File: src/rtl/aqp_ovl_pkg.sv
// aqp_ovl_pkg: shared overlay text field positions, default geometry and renderer FSM states
package aqp_ovl_pkg;
  localparam int COLUMNS_DEF = 40;
  localparam int ROWS_DEF = 25;
  localparam int CHAR_LSB = 0;
  localparam int FG_LSB = 8;
  localparam int BG_LSB = 12;
  typedef enum logic [1:0] {IDLE, PREFETCH, ACTIVE, DONE} ovl_state_t;
endpackage

File: src/rtl/aqp_ovl_text_render.sv
// aqp_ovl_text_render: fetches text/font data per scanline and serialises glyph rows into colour-index pixels
module aqp_ovl_text_render
  import aqp_ovl_pkg::*;
#(
  parameter int COLUMNS = COLUMNS_DEF,
  parameter int ROWS = ROWS_DEF
) (
  input  logic        clk,
  input  logic        reset_n,
  input  logic        line_start,
  input  logic [7:0]  line_y,
  input  logic        pix_en,
  output logic [10:0] txt_addr,
  input  logic [15:0] txt_data,
  output logic [10:0] font_addr,
  input  logic [7:0]  font_data,
  output logic        pix_valid,
  output logic [3:0]  pix_color,
  output logic        busy
);
  localparam logic [6:0] LASTCOL = 7'(COLUMNS - 1);
  localparam int VIS = ROWS * 8;
  ovl_state_t state, state_nx;
  logic [2:0] ly, pcnt;
  logic [10:0] base, row_base, font_q;
  logic [6:0] col;
  logic f0, f1, f2, next_full, start_ok, adv, load, last_pix;
  logic [3:0] pfg, pbg, nfg, nbg, fg, bg, ld_fg, ld_bg, cur_fg, cur_bg;
  logic [7:0] nbits, shreg, ld_bits, cur_bits;
  assign row_base = 11'(int'(line_y[7:3]) * COLUMNS);
  assign start_ok = 32'(line_y) < VIS;
  assign adv = state == ACTIVE && pix_en && !line_start;
  assign load = adv && pcnt == 3'd0;
  assign last_pix = adv && pcnt == 3'd7 && col == LASTCOL;
  assign ld_bits = next_full ? nbits : 8'h00;
  assign ld_fg = next_full ? nfg : fg;
  assign ld_bg = next_full ? nbg : bg;
  assign cur_bits = load ? ld_bits : shreg;
  assign cur_fg = load ? ld_fg : fg;
  assign cur_bg = load ? ld_bg : bg;
  assign font_addr = f1 ? {txt_data[CHAR_LSB+:8], ly} : font_q;
  assign busy = state == PREFETCH || state == ACTIVE;
  // state register
  always_ff @(posedge clk)
    if (!reset_n) state <= IDLE;
    else state <= state_nx;
  // line_start restarts from any state; prefetch completion enters ACTIVE; last pixel ends the line
  always_comb begin
    state_nx = state;
    if (line_start) state_nx = start_ok ? PREFETCH : DONE;
    else if (state == PREFETCH && f2) state_nx = ACTIVE;
    else if (last_pix) state_nx = DONE;
  end
  // fetch pipeline, next-char buffer and pixel serialiser
  always_ff @(posedge clk)
    if (!reset_n) begin
      {f0, f1, f2, next_full, pix_valid} <= '0;
      {txt_addr, font_q, base} <= '0;
      {ly, pcnt, col} <= '0;
      {pfg, pbg, nfg, nbg, fg, bg, pix_color} <= '0;
      {nbits, shreg} <= '0;
    end else begin
      f0 <= 1'b0;
      f1 <= f0 && !line_start;
      f2 <= f1 && !line_start;
      pix_valid <= adv;
      font_q <= font_addr;
      if (f1) begin
        pfg <= txt_data[FG_LSB+:4];
        pbg <= txt_data[BG_LSB+:4];
      end
      if (line_start) begin
        ly <= line_y[2:0];
        base <= row_base;
        col <= '0;
        pcnt <= '0;
        next_full <= 1'b0;
        if (start_ok) begin
          txt_addr <= row_base;
          f0 <= 1'b1;
        end
      end else if (adv) begin
        pix_color <= cur_bits[7] ? cur_fg : cur_bg;
        shreg <= {cur_bits[6:0], 1'b0};
        pcnt <= pcnt + 3'd1;
        if (pcnt == 3'd7) col <= col + 7'd1;
        if (load) begin
          fg <= ld_fg;
          bg <= ld_bg;
          next_full <= 1'b0;
          if (col != LASTCOL) begin
            txt_addr <= base + 11'(col) + 11'd1;
            f0 <= 1'b1;
          end
        end
      end
      if (f2 && !line_start) begin
        nbits <= font_data;
        nfg <= pfg;
        nbg <= pbg;
        next_full <= 1'b1;
      end
    end
endmodule

File: config.mk
export PLATFORM = asap7
export DESIGN_NAME = aqp_ovl_text_render
export DESIGN_NICKNAME = d
export VERILOG_FILES = /design/src/rtl/aqp_ovl_pkg.sv /design/src/rtl/aqp_ovl_text_render.sv
export SDC_FILE = /design/constraint.sdc
export NUM_CORES = 1
export LEC_CHECK = 0
export BUFFER_PORTS_ARGS = -buffer_cell BUFx4_ASAP7_75t_R
export CAP_MARGIN = 5
export CORE_MARGIN = 1.5
export CORE_UTILIZATION = 53
export CORNER = BC
export CTS_CLUSTER_SIZE = 12
export DETAILED_ROUTE_END_ITERATION = 8
export GPL_ROUTABILITY_DRIVEN = 0
export PLACE_DENSITY = 0.75
export SLEW_MARGIN = 15
export SYNTH_ARGS = -nofsm -noshare
export SYNTH_HDL_FRONTEND = slang
export SYNTH_SLANG_ARGS = --single-unit
File: constraint.sdc
# times in ps, capacitances in fF
create_clock -name clk -period 310 [get_ports clk]
set_input_delay 46.5 -clock clk [delete_from_list [all_inputs] [get_ports clk]]
set_output_delay 46.5 -clock clk [all_outputs]
set_load 5 [all_outputs]
==> impl_metrics.env <==
export IMPL_initial_core_util=0.549
export IMPL_die_width_um=14.1
export IMPL_startpoint_type="flip-flop"
export IMPL_critPathCaptureType="output port"
export IMPL_area_growth_syn_to_layout_pct=12.4
export IMPL_drt_drc_violations_left=0
export IMPL_postRouteWirelength_um=1130
export IMPL_synth_largest_area_cell="DFFHQNx1_ASAP7_75t_R"
export IMPL_finalClockSkew_ps=3.63
export IMPL_grt_pass1_vias=3960
export IMPL_final_setup_tns_ps=0
export IMPL_dr_first_iter_drc_count=163
export IMPL_numPortBuffers=63
export IMPL_synth_most_common_cell="DFFHQNx1_ASAP7_75t_R"
export IMPL_total_power_uw=882
export IMPL_pwr_density_cell_nw_per_um2=12000
export IMPL_m4_wirelength_um=120
export IMPL_top_layer_used="M5"
export IMPL_p_clk_frac=0.326
export IMPL_grt_overflow_total=0
export IMPL_numCtsBuffers=9
export IMPL_cts_buffer_depth=2
export IMPL_post_synth_cell_area_avg_um2=0.136
export IMPL_power_switching_fraction=0.254
export IMPL_layout_nets=565
export IMPL_share_seq_of_total_power=0.539
export IMPL_cellInternalPower_uw=658
export IMPL_num_antenna_cells=0
export IMPL_tritoncts="built"
export IMPL_netSwitchingPower_uw=224
export IMPL_async_reset_ff_frac=0
export IMPL_setup_worst_path_class="flip-flop to output port"
export IMPL_final_antenna_violating_net_count=0
export IMPL_post_route_worst_setup_slack_ps=16.7
export IMPL_yosysWarningCount=1
export IMPL_worstPathRequired_ps=264
export IMPL_timing_final_crit_share=0.946
export IMPL_synth_top_area_share=0.413
export IMPL_max_cap_violations=0
export IMPL_yosysSeqAreaShare=0.413
export IMPL_layout_drive_gt1_share=0.457
export IMPL_clk_pin_slew_ps=22
export IMPL_grt_total_usage=0.0710
export IMPL_count_of_standard_cell_rows=40
export IMPL_io_pins=64
export IMPL_place_worst_setup_slack_ps=62.8
export IMPL_slew_headroom=0.569
export IMPL_via_per_inst=6.96
export IMPL_setup_violations=0
export IMPL_largest_fanout_on_the_critical_path=21
export IMPL_core_region_area_um2=120
export IMPL_clock_fmax_mhz=3410
export IMPL_wire_length_per_cell_after_detailed_routing_um=1.84
export IMPL_m2_length_um=458
export IMPL_clkLatencyLatePin_ps=50
export IMPL_post_synth_main_area_contributors="DFFHQNx1_ASAP7_75t_R (41%), OA211x2_ASAP7_75t_R (8.2%), NAND2x1_ASAP7_75t_R (4.8%), OA21x2_ASAP7_75t_R (4.0%), AND2x2_ASAP7_75t_R (4.0%)"
export IMPL_hold_buffer_count_at_cts=0
export IMPL_standby_leakage_power_nw=49.2
export IMPL_max_transition_viols_final=0
export IMPL_cts_resized=0
export IMPL_syn_area_um2=65.7
export IMPL_routed_via_count=4260
export IMPL_drtPass1Iterations=4
export IMPL_synth_common_cells="DFFHQNx1_ASAP7_75t_R (93), INVx1_ASAP7_75t_R (49), OA211x2_ASAP7_75t_R (46)"
export IMPL_postSynthNetCount=520
export IMPL_cts_post_setup_buffers_inserted=0
export IMPL_die_height_um=14.1
export IMPL_synth_cells=482
export IMPL_finalHoldWorstSlack_ps=20.8
export IMPL_rsz0062_at_grt="no"
export IMPL_cts_root_buffer="BUFx4_ASAP7_75t_R"
export IMPL_ys_dominant_reg_cell="DFFHQNx1_ASAP7_75t_R"
export IMPL_hpwlAfterDp_um=809
export IMPL_final_hold_violation_count=0
export IMPL_global_route_wire_length_before_repair_um=1850
export IMPL_die_area_um2=200
export IMPL_timing_critical_path_arrival_ps=247
export IMPL_ys_types=40
export IMPL_grt_max_degree=76
export IMPL_hold_path_class="input pin to flip-flop"
export IMPL_synth_seq_cells=93
export IMPL_result_of_the_run="finished clean"
export IMPL_final_period_minus_worst_setup_slack_ps=293
export IMPL_timing_worst_slew_pin_value_ps=138
export IMPL_power_frac_comb=0.135
export IMPL_htree_levels=3
export IMPL_wl_m3_um=519
export IMPL_vdd_ir_drop_worst_uv=4960
export IMPL_clock_sink_total=93
==> layer usage <==
metal | up-vias | global-route usage
M1 | 1729 | -
M2 | 2273 | 0.161
M3 | 226 | 0.132
M4 | 32 | 0.0381
M5 | 0 | 0.0183
M6 | 0 | 0
M7 | - | 0
==> cell type report <==
| cell class | count | area, um2 |
|---|---|---|
| inverters | 50 | 2.20 |
| clock inverters | 4 | 0.335 |
| flip-flops and latches | 93 | 27.1 |
| fillers | 634 | 45.8 |
| repair buffers | 67 | 6.84 |
| well taps | 80 | 2.33 |
| clock buffers | 12 | 1.50 |
| multi-input cells | 306 | 33.5 |
==> worst max-delay path: stages (launching register included) <==
cell and delay, ps:
DFFHQNx1_ASAP7_75t_R 63, INVx1_ASAP7_75t_R 39, BUFx6f_ASAP7_75t_R 29, NAND2x1_ASAP7_75t_R 19, OAI21x1_ASAP7_75t_R 11, BUFx4_ASAP7_75t_R 24
==> cells in the final DEF, fill, tap and decap left out, drive strengths merged <==
cell type	netlist	layout
AND2	30	30
AND3	23	23
AND4	5	5
AND5	1	1
AO21	10	10
AO211	1	1
AO22	1	1
AO32	6	6
AOI21	6	6
AOI211	2	2
AOI221	1	1
BUF	33	79
DFFHQN	93	93
FA	2	2
INV	50	54
MAJ	3	3
NAND2	36	36
NAND3	1	1
NOR2	16	16
NOR3	2	2
OA21	26	26
OA211	46	46
OA22	2	2
OA31	4	4
OAI21	21	21
OR2	14	14
OR3	22	22
OR4	4	4
OR5	4	4
XNOR2	9	9
XOR2	8	8
==> state kept, by name (all words and copies together) (netlist names), 7 cells and up <==
register and cells:
txt_addr 11, base 8, shreg 7, nbits 8, font_q 11, col 7
==> logic make-up after synthesis <==
family                   after synthesis  share of synthesized area
AND/OR/NAND/NOR                      158                      0.230
buffers and inverters                 83                     0.0773
adder cells (fa/ha/maj)                5                     0.0122
flip-flops                            93                      0.413
AO/OA/AOI/OAI                        126                      0.226
XOR/XNOR                              17                     0.0417
==> metrics by stage <==
stage	std cells	area [um2]	utilization
floorplan	482	65.7	-
global placement	596	72.0	0.602
detailed placement	596	72.0	0.602
CTS	612	73.8	0.617
global route	612	73.8	0.617
finish	612	73.8	0.617
==> power by group through the flow <==
| stage | Combinational (mW) | Sequential [mW] | Clock (mW) |
|---|---|---|---|
| 6_report | 0.119 | 0.475 | 0.287 |
| 5_1_grt | 0.124 | 0.476 | 0.304 |
| 4_1_cts | 0.120 | 0.476 | 0.291 |
| 3_5_place_dp | 0.120 | 0.494 | 0 |
| 3_3_place_gp | 0.119 | 0.494 | 0 |
| 2_1_floorplan | 0.0869 | 0.492 | 0 |
==> worst paths after layout <==
path	startpoint	to	slack [ps]	cells past startpoint
setup / recovery	f1	font_addr[9]	17	5
hold / removal	line_y[1]	ly[1]	21	2
setup reg to reg	pcnt[2]	txt_addr[0]	68	6
hold reg to reg	f0	f1	31	1
Note: power is estimated with default switching activity, not from simulation.
